==> src/rtl/pc_sequencer.sv <==
// pc_sequencer: program-counter sequencer with stride increment, stall,
// PC-relative branch, absolute jump, and call/return through a circular
// return-address stack (RAS).
// Optional feature macro: PC_ALIGN_CHECK_EN. When defined, jump, call and
// branch results that are not a multiple of STRIDE are rejected. A rejected
// redirect falls through to pc_plus and pulses misalign.
module pc_sequencer #(
    parameter int                 WIDTH        = 32,
    parameter int                 DEPTH        = 4,
    parameter logic [WIDTH-1:0]   RESET_VECTOR = '0,
    parameter int                 STRIDE       = 4
) (
    input  logic                        clock,
    input  logic                        reset,
    input  logic                        stall,
    input  logic                        branch_en,
    input  logic [WIDTH-1:0]            branch_off,
    input  logic                        jump_en,
    input  logic                        call_en,
    input  logic                        ret_en,
    input  logic [WIDTH-1:0]            target,
    output logic [WIDTH-1:0]            pc,
    output logic [WIDTH-1:0]            pc_plus,
    output logic [$clog2(DEPTH):0]      ras_count,
    output logic                        ras_ovf,
    output logic                        ras_unf,
    output logic                        misalign
);

    localparam int               PW       = $clog2(DEPTH);
    localparam int               CW       = PW + 1;
    localparam logic [WIDTH-1:0] STRIDE_W = WIDTH'(STRIDE);
    localparam logic [CW-1:0]    FULL_CNT = CW'(DEPTH);

    // Architectural state
    logic [WIDTH-1:0] pc_q, pc_d;
    logic [PW-1:0]    ptr_q, ptr_d;
    logic [CW-1:0]    count_q, count_d;
    logic             ovf_q, ovf_d;
    logic             unf_q, unf_d;
    logic             mis_q, mis_d;
    logic [WIDTH-1:0] ras_q [DEPTH];

    // Datapath helpers
    logic [WIDTH-1:0] pc_plus_s;
    logic [WIDTH-1:0] branch_addr_s;
    logic [WIDTH-1:0] top_s;
    logic             push_s;
    logic             call_bad_s;
    logic             jump_bad_s;
    logic             branch_bad_s;

    assign pc_plus_s     = pc_q + STRIDE_W;
    assign branch_addr_s = pc_q + branch_off;
    // Top of stack sits one slot below the write pointer (wraps modulo DEPTH).
    assign top_s         = ras_q[ptr_q - PW'(1)];

`ifdef PC_ALIGN_CHECK_EN
    // True when the address is not a whole multiple of the stride.
    function automatic logic is_misaligned(input logic [WIDTH-1:0] addr);
        return (addr % STRIDE_W) != {WIDTH{1'b0}};
    endfunction

    assign call_bad_s   = is_misaligned(target);
    assign jump_bad_s   = is_misaligned(target);
    assign branch_bad_s = is_misaligned(branch_addr_s);
`else
    assign call_bad_s   = 1'b0;
    assign jump_bad_s   = 1'b0;
    assign branch_bad_s = 1'b0;
`endif

    // Next-state selection in strict priority: stall, ret, call, jump, branch, sequential.
    always_comb begin
        pc_d    = pc_q;
        ptr_d   = ptr_q;
        count_d = count_q;
        ovf_d   = ovf_q;
        unf_d   = 1'b0;
        mis_d   = 1'b0;
        push_s  = 1'b0;
        if (stall) begin
            pc_d = pc_q;
        end else if (ret_en) begin
            if (count_q == {CW{1'b0}}) begin
                pc_d  = pc_plus_s;
                unf_d = 1'b1;
            end else begin
                pc_d    = top_s;
                ptr_d   = ptr_q - PW'(1);
                count_d = count_q - CW'(1);
            end
        end else if (call_en) begin
            if (call_bad_s) begin
                pc_d  = pc_plus_s;
                mis_d = 1'b1;
            end else begin
                pc_d   = target;
                push_s = 1'b1;
                ptr_d  = ptr_q + PW'(1);
                if (count_q == FULL_CNT) begin
                    ovf_d = 1'b1;
                end else begin
                    count_d = count_q + CW'(1);
                end
            end
        end else if (jump_en) begin
            if (jump_bad_s) begin
                pc_d  = pc_plus_s;
                mis_d = 1'b1;
            end else begin
                pc_d = target;
            end
        end else if (branch_en) begin
            if (branch_bad_s) begin
                pc_d  = pc_plus_s;
                mis_d = 1'b1;
            end else begin
                pc_d = branch_addr_s;
            end
        end else begin
            pc_d = pc_plus_s;
        end
    end

    // Control state registers with asynchronous reset.
    always_ff @(posedge clock or posedge reset) begin
        if (reset) begin
            pc_q    <= RESET_VECTOR;
            ptr_q   <= {PW{1'b0}};
            count_q <= {CW{1'b0}};
            ovf_q   <= 1'b0;
            unf_q   <= 1'b0;
            mis_q   <= 1'b0;
        end else begin
            pc_q    <= pc_d;
            ptr_q   <= ptr_d;
            count_q <= count_d;
            ovf_q   <= ovf_d;
            unf_q   <= unf_d;
            mis_q   <= mis_d;
        end
    end

    // RAS storage: data survives reset, only the pointer and count are cleared.
    always_ff @(posedge clock) begin
        if (push_s) begin
            ras_q[ptr_q] <= pc_plus_s;
        end else begin
            ras_q[ptr_q] <= ras_q[ptr_q];
        end
    end

    assign pc        = pc_q;
    assign pc_plus   = pc_plus_s;
    assign ras_count = count_q;
    assign ras_ovf   = ovf_q;
    assign ras_unf   = unf_q;
    assign misalign  = mis_q;

endmodule

==> config.mk <==
export PLATFORM = ihp-sg13g2
export DESIGN_NAME = pc_sequencer
export DESIGN_NICKNAME = d
export VERILOG_FILES = /design/src/rtl/pc_sequencer.sv
export SDC_FILE = /design/constraint.sdc
export NUM_CORES = 1
export LEC_CHECK = 0
export BUFFER_PORTS_ARGS = -buffer_cell sg13g2_buf_4
export CORE_MARGIN = 24
export CORE_UTILIZATION = 30
export CTS_BUF_LIST = sg13g2_buf_4 sg13g2_buf_8 sg13g2_buf_16
export DETAILED_ROUTE_END_ITERATION = 8
export MAX_ROUTING_LAYER = Metal4
export PLACE_DENSITY = 0.57
export SYNTH_ARGS = -nofsm -noshare
export SYNTH_HDL_FRONTEND = slang
export SYNTH_SLANG_ARGS = --single-unit
==> constraint.sdc <==
create_clock -name clock -period 2.8 [get_ports clock]
set_input_delay 0.42 -clock clock [delete_from_list [all_inputs] [get_ports clock]]
set_output_delay 0.42 -clock clock [all_outputs]
set_load 0.05 [all_outputs]
---- After elaboration in Yosys (flattened, before gate mapping) ----
Memories as Yosys holds them, arrays and structs flattened.
Index checks and enable logic that the tools add are counted.
W data, S select, Z words.
storage, ports and cells
  output and inout port bits .............. 70
  RAM bits ................................ 128
  input port bits ......................... 71
  memories ................................ 1
  bits in registers ....................... 39
cells by class
  equality and inequality tests ........... 4
  reductions and logical operators ........ 6
  add/subtract/negate cells ............... 6
  multiplexer cells ....................... 22
  bitwise operators ....................... 3
memory list
  memory  depth  bits a word  rd ports  clocked after memory_dff  wr ports  line  source
  ras_q   4      32           1         0                         1         42    logic [WIDTH-1:0] ras_q [DEPTH];
operator list
  operator                 count
  $mux W32                 6
  $add A32 B3 Y32 const B  1
  $add A32 B32 Y32         1
  $mux W3                  4
  $mux W1                  9
  $reduce_and A4 Y1        2
  $mux W2                  3
  $ne A2 B2 Y1 const B     2
  $add A3 B1 Y3 const B    1
  $eq A3 B3 Y1 const B     1
  $logic_not A3 Y1         1
  $reduce_and A3 Y1        1
  $sub A3 B1 Y3 const B    1
  $add A2 B1 Y2 const B    1
  $not A1 Y1               2
  $reduce_and A2 Y1        1
  $reduce_bool A2 Y1       1
  $sub A2 B1 Y2 const B    1
  $ne A0 B0 Y1             1
  $or A1 B1 Y1             1

---- Depth between registers and ports, before layout ----
Gate-level depths: netlist of run 1.
  word-level depth ........................ 6
  gate-level depth with buffers ........... 18
  gate-level depth less buffers ........... 13

---- Least setup slack after synthesis of run 1 ----
No wires, ideal clock.
  path kind ............................... reg-to-output
  start point ............................. register pc_q[4], in the netlist pc[4]
  end point ............................... output port pc_plus[30]
  path buffers ............................ 5
  arrival time ............................ 2.567 ns
  setup slack ............................. -0.187 ns
  cell stages (with the launch flop) ...... 16
  cell sequence ........................... dfrbpq_1 > buf_16 > and4_1 > buf_4 > nand4_1 > nor4_2 > nand4_1 > nor2b_2 > buf_8 > and4_1 > buf_8 > and4_1 > buf_8 > nand3_1 > xor2_1 > inv_1
between the ends
  word-level cells in the longest chain between the ends .. 1
RTL lines
  what                      line  source
  start: declaration        36    logic [WIDTH-1:0] pc_q, pc_d;
  start signal: assignment  136   pc_q <= pc_d;
  $add A32 B3 Y32           53    assign pc_plus_s = pc_q + STRIDE_W;
  end: declaration          23    output logic [WIDTH-1:0] pc_plus,
No other way between the ends.

---- Worst setup path after layout of run 1 ----
  start point ............................. register pc_q[5], in the netlist pc[5]
  end point ............................... output port pc_plus[27]
The elaborated chain is that of the path after synthesis.

==> results of run 1 <==
[synth_stat cells (all sizes together), types with 10 or more instances]
cell    count  share of area (%)
nor2      174                6.6
dfrbpq    167                 42
a21oi     147                6.9
buf       122                5.9
o21ai     117                5.5
nand2     111                4.2
xnor2      66                5.0
inv        59                1.7
a22oi      34                1.9
mux4       32                6.3
nand3      28                1.3
xor2       25                1.9
nor3       24                1.1
a221oi     23                1.7
mux2       21                2.0
and2       16               0.75
a21o       15               0.99
nand2b     13               0.61
or2        13               0.63
nand4      10               0.56
[area by class of cell]
type / count / area share (%)
tie cells: 129 / 3.909
inverters: 59 / 1.409
flip-flops and latches: 167 / 34.18
clock buffers: 49 / 6.280
clock inverters: 8 / 0.1818
multi-input cells: 900 / 40.30
repair buffers: 299 / 13.73
[state kept, by name (all words and copies together), names as in the netlist]
signal / cells
pc: 32
ras_count: 3
ptr_q: 2
ras_unf: 1
ras_ovf: 1
ras_q: 128
[power by group through the flow]
stage	Sequential, W	Combinational (W)	Clock [W]
floorplan	0.00546	0.00345	0
CTS	0.00529	0.00523	0.00253
global route	0.00537	0.00575	0.00265
finish	0.00528	0.00526	0.00251
global placement	0.00530	0.00513	0
detailed placement	0.00531	0.00517	0
[logic make-up after synthesis]
logic type                Yosys count  share of synthesized area [%]
AOI/OAI and AO/OA                 336                          17.06
and+or+nand+nor                   420                          17.76
DFF                               167                          42.38
other                               2                        0.07520
muxes                              53                          8.291
xor gates and xnor gates           91                          6.843
buffers and inverters             181                          7.586
[per-layer routing]
metal | vias to the layer above | global-route usage (%) | wire, um
Metal1 | 5039 | - | -
Metal2 | 4661 | 16.95 | 25130
Metal3 | 292 | 11.00 | 21350
Metal4 | 0 | 0.1087 | 2055
Metal5 | - | - | 0
[cell usage in the layout (no fill, tap or decap), types with 2 or more instances in the layout]
master and n:
a21o_1 15, a21oi_1 146, a221oi_1 23, a22oi_1 34, and2_1 16, and3_1 7, and4_1 2, and4_2 3
buf_1 141, buf_16 16, buf_2 15, buf_4 137, buf_8 39, dfrbpq_1 164, dfrbpq_2 3, inv_1 60
inv_2 6, mux2_1 21, mux4_1 32, nand2_1 109, nand2_2 2, nand2b_1 13, nand3_1 28, nand4_1 10
nor2_1 173, nor2b_1 5, nor3_1 24, nor4_1 6, o21ai_1 117, or2_1 11, or2_2 2, or3_1 3
or4_1 2, tiehi 128, xnor2_1 66, xor2_1 25
[per-stage QoR]
stage | instance area (um2) | setup slack [ps] | setup TNS [ps]
after floorplan | 20230 | 6.931 | 0
after global placement | 22050 | 58.78 | 0
after detailed placement | 22050 | -10.17 | -13.83
after CTS | 23720 | 4.237 | 0
after global routing | 23950 | -115.0 | -388.9
final | 23950 | 70.45 | 0
[worst max-delay path, stage by stage, from the launching register on]
cell and delay [ps]:
dfrbpq_2 180, and4_2 190, nand4_1 100, buf_4 110
nor4_2 150, nand4_1 140, buf_4 120, nor2b_2 60
and4_2 210, buf_1 120, nand3_1 140, xor2_1 140
buf_4 110, inv_1 40, buf_4 120
[path summary, 6_finish.rpt]
path | depth (start not counted) | end | from
max in group asynchronous | 4 | pc[4]$_DFFE_PP0N_ | reset
min | 2 | ras_q[3][27]$_DFFE_PP_ | ras_q[3][27]$_DFFE_PP_
min in group asynchronous | 2 | pc[26]$_DFFE_PP0N_ | reset
max | 14 | pc_plus[27] | pc[5]$_DFFE_PP0N_
max reg2reg | 13 | pc[30]$_DFFE_PP0N_ | pc[3]$_DFFE_PP0N_
min reg2reg | 2 | ras_q[3][27]$_DFFE_PP_ | ras_q[3][27]$_DFFE_PP_
[repair_timing]
item / 4_1_cts / 5_1_grt
gates resized for setup: 3 / 10
setup buffers: 12 / 22
pin swaps: 8 / 8
setup endpoints to repair: 17 / 11
cloned: 0 / 0
==> metrics.yaml, run 1 <==
sta:
  layout_min_cycle_time_ps: 2730
  finalSetupViolCount: 0
  rsz0062_at_grt: "true"
  max_freq_ghz: 0.3664
  finClkSkew_ps: 9.476
  max-slew-margin-rel_pct: 81.67
  finalCritPeriodShare_pct: 97.48
  hold_violations: 0
  whs_ps: 283.8
  fanout_violations: 1
  worst_slew_pin_slew_ps: 459.7
  slew_violations: 0
route:
  drcViolationCount: 0
  dr.pass1.iters: 5
  antenna_left: 0
  via_per_inst: 6.202
  drt_iter0_markers: 593
  routedWlPerCell_um: 30.13
  num_vias: 9992
  drt-total-wl_um: 48540
placement:
  dp.cells: 1520
  portBuffers: 139
  dp_hpwl_um: 39180
  gp_congestion: 0.6165
pwr:
  pwr-share-seq_pct: 40.5
  finalPower_w: 0.01306
  p_leak_nw: 2603
  power.switching_w: 0.004401
  comb_power_share_pct: 40.3
  internal_power_w: 0.008654
  swShare_pct: 33.70
  clock_power_share_pct: 19.2
  power_density_nw_per_um2: 545.2
  max-vdd-ir-drop_mv: 17.41
worst_setup_path:
  rrSetupSlack_ps: 280
  worstSetupPathType: "register to output port"
  crit_required_ps: 2380
  arrival_ps: 2310
  critPathMaxFanout: 3
  critPathCaptureType: "output port"
  startpoint_type: "register"
global_routing:
  grt_max_degree: 17
  antenna_found_initial: 1
  grt_pass1_wl_um: 71730
  grt_usage_pct: 9.483
  first_global_vias: 10088
  grt-ovfl-total: 0
cells_and_area:
  diodes: 0
  regArea_um2: 8187
  nets: 1676
  fillers: 3985
  drive_gt1_share_pct: 14.15
  multi_input_area_um2: 9653
  final_core_util_pct: 37.88
  area_growth_pct: 24.07
  instances_no_fill: 1611
floorplanning:
  tap_cells: 0
  die_w_um: 301.7
  dieArea_um2: 91000
  die_h_um: 301.7
  core_um2: 63230
  initial_core_util_pct: 30.53
  num_rows: 66
  pin_count: 141
clocking:
  cts_max_level: 5
  insertion_delay_ps: 380
  cts_tree: "done"
  cts_buffer_depth: 3
  clk_pin_slew_ps: 30
  clock-root-buffer: "buf_8"
  clock-sinks: 167
  ctsHoldBuffers: 0
  cts_buffers: 49
run:
  drv_cap: 0
synthesis:
  syn_area_um2: 19300
  syn-instance-count: 1250
  synth_seq_area_share_pct: 42.38
  synth_seq_cells: 167
  synth_cell_types: 41
  yosysWarnings: 1
  synth_flop_cell: "dfrbpq_1"
  syn_avg_cell_area_um2: 15.44
outcome:
  status: "finished with violations"
  violations: "max-fanout violations"
hold_path:
  worst_hold_path_type: "register to register"
Note: power is estimated with default switching activity, not from simulation.
==> run 2, diff against run 1 <==
--- a/config.mk
+++ b/config.mk
@@ -6,12 +6,14 @@
 export NUM_CORES = 1
 export LEC_CHECK = 0
 export BUFFER_PORTS_ARGS = -buffer_cell sg13g2_buf_4
+export CORE_ASPECT_RATIO = 0.6
 export CORE_MARGIN = 24
 export CORE_UTILIZATION = 30
 export CTS_BUF_LIST = sg13g2_buf_4 sg13g2_buf_8 sg13g2_buf_16
 export DETAILED_ROUTE_END_ITERATION = 8
 export MAX_ROUTING_LAYER = Metal4
 export PLACE_DENSITY = 0.57
+export SKIP_CTS_REPAIR_TIMING = 1
 export SYNTH_ARGS = -nofsm -noshare
 export SYNTH_HDL_FRONTEND = slang
 export SYNTH_SLANG_ARGS = --single-unit
==> metrics.yaml, run 2 (synthesis gave the netlist of run 1 again) <==
worst_setup_path:
  arrival_ps: 2220
  worstSetupPathType: "register to output port"
  critPathMaxFanout: 7
  critPathCaptureType: "output port"
  cp_top_family: "simple AND/OR/NAND/NOR gates"
  startpoint_type: "register"
  worst-path-buf-inv: 5
  crit_required_ps: 2380
  slowest_stage: "dfrbpq_2"
  slowest_delay_ps: 210
  path_cells: "and4_2 -> nand4_1 -> nor4_2 -> nand4_1 -> buf_2 -> or2_2 -> nor2_2 -> nand4_1 -> buf_2 -> xor2_1 -> buf_2 -> inv_1 -> buf_4"
sta:
  fanout_violations: 1
  setup_ws_ps: 163.9
  layout_min_cycle_time_ps: 2636
  finalCritPeriodShare_pct: 94.15
  finalSetupViolCount: 0
  whs_ps: 282.2
  rsz0062_at_grt: "false"
  slew_violations: 0
  max_freq_ghz: 0.3793
  hold_violations: 0
  worst_slew_pin_slew_ps: 511.7
  max-slew-margin-rel_pct: 79.59
  finClkSkew_ps: 7.077
floorplanning:
  tap_cells: 0
  initial_core_util_pct: 30.59
  pin_count: 141
  core_um2: 63110
  num_rows: 51
  die_h_um: 244.5
  die_w_um: 375.5
  dieArea_um2: 91800
placement:
  dp.cells: 1525
  post-place-ws_ps: 150.6
  gp_congestion: 0.6463
  dp_hpwl_um: 40920
  portBuffers: 139
  placed_cell_area_um2: 22070
clocking:
  clock-sinks: 167
  cts_buffer_depth: 3
  cts_max_level: 5
  cts_tree: "done"
  cts_buffers: 49
  clk_pin_slew_ps: 20
  clock-root-buffer: "buf_16"
  insertion_delay_ps: 290
pwr:
  max-vdd-ir-drop_mv: 7.605
  power_density_nw_per_um2: 576.4
  p_leak_nw: 2576
  finalPower_w: 0.01414
cells_and_area:
  final_cell_mix: "nor2_1, dfrbpq_1, buf_1"
  top_register: "ras_q"
  diodes: 0
  instances_no_fill: 1605
  area_growth_pct: 27.04
  design_area_um2: 24520
  layout_commonest_cell: "nor2_1"
  largest_register_ffs: 128
  drive_gt1_share_pct: 13.15
  nets: 1671
route:
  antenna_left: 0
  drt_iter0_markers: 434
  num_vias: 9780
  drt-total-wl_um: 50540
  dr.pass1.iters: 4
  via_per_inst: 6.093
  drcViolationCount: 0
  routedWlPerCell_um: 31.49
global_routing:
  grt_pass1_wl_um: 73990
  grt-ovfl-total: 0
  antenna_found_initial: 0
  grt_max_degree: 17
  grt_usage_pct: 9.770
  first_global_vias: 10213
outcome:
  violations: "max-fanout violations"
  status: "finished with violations"
hold_path:
  worst_hold_path_type: "register to register"
run:
  drv_cap: 0
==> run 2: changes by cell type in the layout (fill, tap and decap cells not counted), sizes merged <==
cell and delta:
inv -1, buf -5
==> run 2: final timing paths <==
check | slack, ps | start | cells past startpoint | end
hold / removal | 280 | ras_q[3][20]$_DFFE_PP_ | 2 | ras_q[3][20]$_DFFE_PP_
min in group asynchronous | 470 | reset | 2 | pc[16]$_DFFE_PP0N_
max in group asynchronous | 1700 | reset | 4 | pc[29]$_DFFE_PP0N_
setup reg to reg | 340 | pc[13]$_DFFE_PP0N_ | 13 | pc[25]$_DFFE_PP0N_
hold reg to reg | 280 | ras_q[3][20]$_DFFE_PP_ | 2 | ras_q[3][20]$_DFFE_PP_
setup / recovery | 160 | pc[4]$_DFFE_PP0N_ | 13 | pc_plus[21]
==> run 2: metrics by stage <==
stage / util [%] / TNS (ps)
3_5_place_dp: 34.98 / 0
5_1_grt: 38.86 / 0
2_1_floorplan: - / 0
6_report: 38.86 / 0
4_1_cts: 38.56 / -512.5
3_3_place_gp: 34.98 / 0
==> run 2: layout make-up <==
cell class | instances | area, um2
inverters | 59 | 330.2
flip-flops and latches | 167 | 8187
tie cells | 129 | 936.2
multi-input cells | 900 | 9647
repair buffers | 294 | 3163
fillers | 3944 | 38590
clock buffers | 49 | 2223
clock inverters | 7 | 38.10
==> run 2: per-layer routing <==
layer	global-route usage [%]	wire length [um]	share of wire, %	up-vias
Metal1	-	-	-	5020
Metal2	15.76	24920	49	4571
Metal3	12.69	24780	49	189
Metal4	0	840	1.7	0
Metal5	-	0	0	-
==> run 2: worst register-to-register path, stage by stage (launching register included) <==
cell	delay, ps
dfrbpq_1	280
xnor2_1	170
nor3_1	220
buf_1	170
and2_1	120
nand4_1	90
a221oi_1	120
or3_1	240
a221oi_1	160
nor2_1	130
nor3_1	70
nor4_1	230
mux2_1	210
o21ai_1	90
==> run 2: power by group <==
| part | total, W | internal (W) | switching [W] |
|---|---|---|---|
| clock network | 0.00352 | 0.00254 | 0.000975 |
| logic | 0.00529 | 0.00212 | 0.00318 |
| registers | 0.00532 | 0.00478 | 0.000542 |
==> run 3, diff against run 2 <==
--- a/config.mk
+++ b/config.mk
@@ -5,6 +5,7 @@
 export SDC_FILE = /design/constraint.sdc
 export NUM_CORES = 1
 export LEC_CHECK = 0
+export ABC_AREA = 1
 export BUFFER_PORTS_ARGS = -buffer_cell sg13g2_buf_4
 export CORE_ASPECT_RATIO = 0.6
 export CORE_MARGIN = 24
==> metrics.yaml, run 3 <==
outcome:
  status: "finished with violations"
  violations: "max-fanout violations, negative setup slack"
pwr:
  max-vdd-ir-drop_mv: 7.448
  p_leak_nw: 2170
  power_density_nw_per_um2: 541.0
  finalPower_w: 0.01322
clocking:
  cts_tree: "done"
  cts_buffers: 49
  clock-sinks: 167
  clk_pin_slew_ps: 20
  clock-root-buffer: "buf_16"
  cts_buffer_depth: 3
  insertion_delay_ps: 290
  cts_max_level: 5
sta:
  finalSetupViolCount: 26
  layout_min_cycle_time_ps: 3363
  worst_slew_pin_slew_ps: 414.2
  setup_ws_ps: -563.0
  fanout_violations: 1
  finClkSkew_ps: 4.813
  rsz0062_at_grt: "true"
  slew_violations: 0
  finalCritPeriodShare_pct: 120.1
  whs_ps: 288.4
  max_freq_ghz: 0.2974
  max-slew-margin-rel_pct: 83.48
  hold_violations: 0
synthesis:
  yosysMostFrequentCell: "nand2_1"
  yosysWarnings: 1
  syn_area_um2: 17550
  synth_common_cells: "nand2_1, nor2_1, a21oi_1"
  synth_top_area_share_pct: 46.64
  synth_cell_types: 27
  syn-instance-count: 1291
  synth_largest_area_cell: "dfrbpq_1"
  synth_flop_cell: "dfrbpq_1"
  syn_avg_cell_area_um2: 13.59
  synth_seq_area_share_pct: 46.64
  netlist_top_cells_area: "dfrbpq_1, a21oi_1, nand2_1"
  synth_seq_cells: 167
worst_setup_path:
  reg2reg_depth: 42
  slowest_delay_ps: 180
  rrSetupSlack_ps: -260
  critPathMaxFanout: 3
  crit_required_ps: 2380
  worstSetupPathType: "register to output port"
  slowest_stage: "dfrbpq_2"
  r2r_start: "pc[2]$_DFFE_PP0N_"
  startpoint_type: "register"
  critPathCaptureType: "output port"
  arrival_ps: 2940
  r2r_end: "pc[29]$_DFFE_PP0N_"
  cp_common_cell: "nor2_2"
floorplanning:
  die_w_um: 360.2
  core_um2: 56610
  num_rows: 48
  die_h_um: 235.3
  initial_core_util_pct: 31.00
  tap_cells: 0
  pin_count: 141
  dieArea_um2: 84770
cells_and_area:
  regArea_um2: 8187
  area_growth_pct: 39.24
  multi_input_area_um2: 8107
  largest_register_ffs: 128
  top_register: "ras_q"
  instances_no_fill: 1773
  fillers: 3526
  layout_commonest_cell: "buf_1"
  drive_gt1_share_pct: 16.69
  nets: 1838
  diodes: 0
  final_cell_mix: "buf_1, nor2_1, nand2_1"
global_routing:
  first_global_vias: 10373
  grt_pass1_wl_um: 72450
  antenna_found_initial: 0
  grt_usage_pct: 10.28
  grt-ovfl-total: 0
  grt_max_degree: 17
route:
  dr.pass1.iters: 5
  routedWlPerCell_um: 27.66
  drt_iter0_markers: 446
  wl_metal3_um: 26900
  via_per_inst: 5.572
  drt-total-wl_um: 49040
  num_vias: 9880
  metal2_length_um: 21490
  antenna_left: 0
  dr_wl_metal4_um: 651
  drcViolationCount: 0
hold_path:
  worst_hold_path_type: "register to register"
  hold-path-endpoint: "ras_ovf$_DFFE_PP0P_"
  hold_start: "ras_ovf$_DFFE_PP0P_"
  hold_depth: 1
placement:
  portBuffers: 139
  dp.cells: 1686
  gp_congestion: 0.6877
  dp_hpwl_um: 39690
run:
  drv_cap: 0
## run 3: cell types whose count changed after synthesis, sizes merged, moves of 20 or more
cell | previous run | this run
xnor2 | 66 | 12
mux2 | 21 | 0
a22oi | 34 | 116
xor2 | 25 | 5
nor2 | 174 | 223
inv | 59 | 149
nor3 | 24 | 0
mux4 | 32 | 0
o21ai | 117 | 37
nand2 | 111 | 222
a21oi | 147 | 184
buf | 122 | 70
## run 3: final cells by class
cell class | count | area share, %
multi-input cells | 903 | 33.18
tie cells | 129 | 3.832
clock buffers | 49 | 9.097
flip-flops and latches | 167 | 33.51
inverters | 149 | 3.683
repair buffers | 368 | 16.52
clock inverters | 8 | 0.1782
## run 3: power breakdown
group / switching, W / total, W / internal [W]
logic: 0.00285 / 0.00451 / 0.00166
clock network: 0.000955 / 0.00350 / 0.00254
registers: 0.000473 / 0.00521 / 0.00474
total: 0.00428 / 0.0132 / 0.00894
## run 3: metrics by stage
stage	instance area (um2)	utilization, %	setup slack, ps	TNS [ps]
floorplan	18530	-	-549.6	-6560
global placement	21440	37.87	-191.3	-1475
detailed placement	21440	37.87	-260.3	-2867
CTS	23700	41.87	-613.3	-5861
global route	24430	43.16	-788.0	-13470
finish	24430	43.16	-563.0	-5608
## run 3: cells by family after synthesis
group / share of synthesized area [%]
simple gates: 22.66
compound gates: 21.22
buf+inv: 7.995
flops: 46.64
xor+xnor: 1.407
other cells: 0.08274
## run 3: worst max-delay path, delay by kind of cell, from the launching register on
kind,cells,cell delay [ps]
flops,1,180
buf+inv,12,590
compound gates,1,120
simple gates,27,1760
## run 3: worst max path at each step
stage / slack (ps) / endpoint / cells past startpoint / start
after floorplan: -550 / pc_plus[31] / 37 / pc[2]$_DFFE_PP0N_
after global placement: -190 / pc_plus[31] / 37 / pc[3]$_DFFE_PP0N_
after detailed placement: -260 / pc_plus[31] / 37 / pc[3]$_DFFE_PP0N_
after CTS: -610 / pc_plus[31] / 37 / pc[3]$_DFFE_PP0N_
after global routing: -790 / pc_plus[30] / 40 / pc[2]$_DFFE_PP0N_
final: -560 / pc_plus[30] / 40 / pc[2]$_DFFE_PP0N_
## run 3: metal layers
metal / vias to the layer above / global-route usage, % / part of all wire (%)
Metal3: 94 / 14.96 / 55
Metal2: 4526 / 14.41 / 44
Metal4: 0 / 0.1358 / 1.3
Metal1: 5260 / - / -
Metal5: - / - / 0
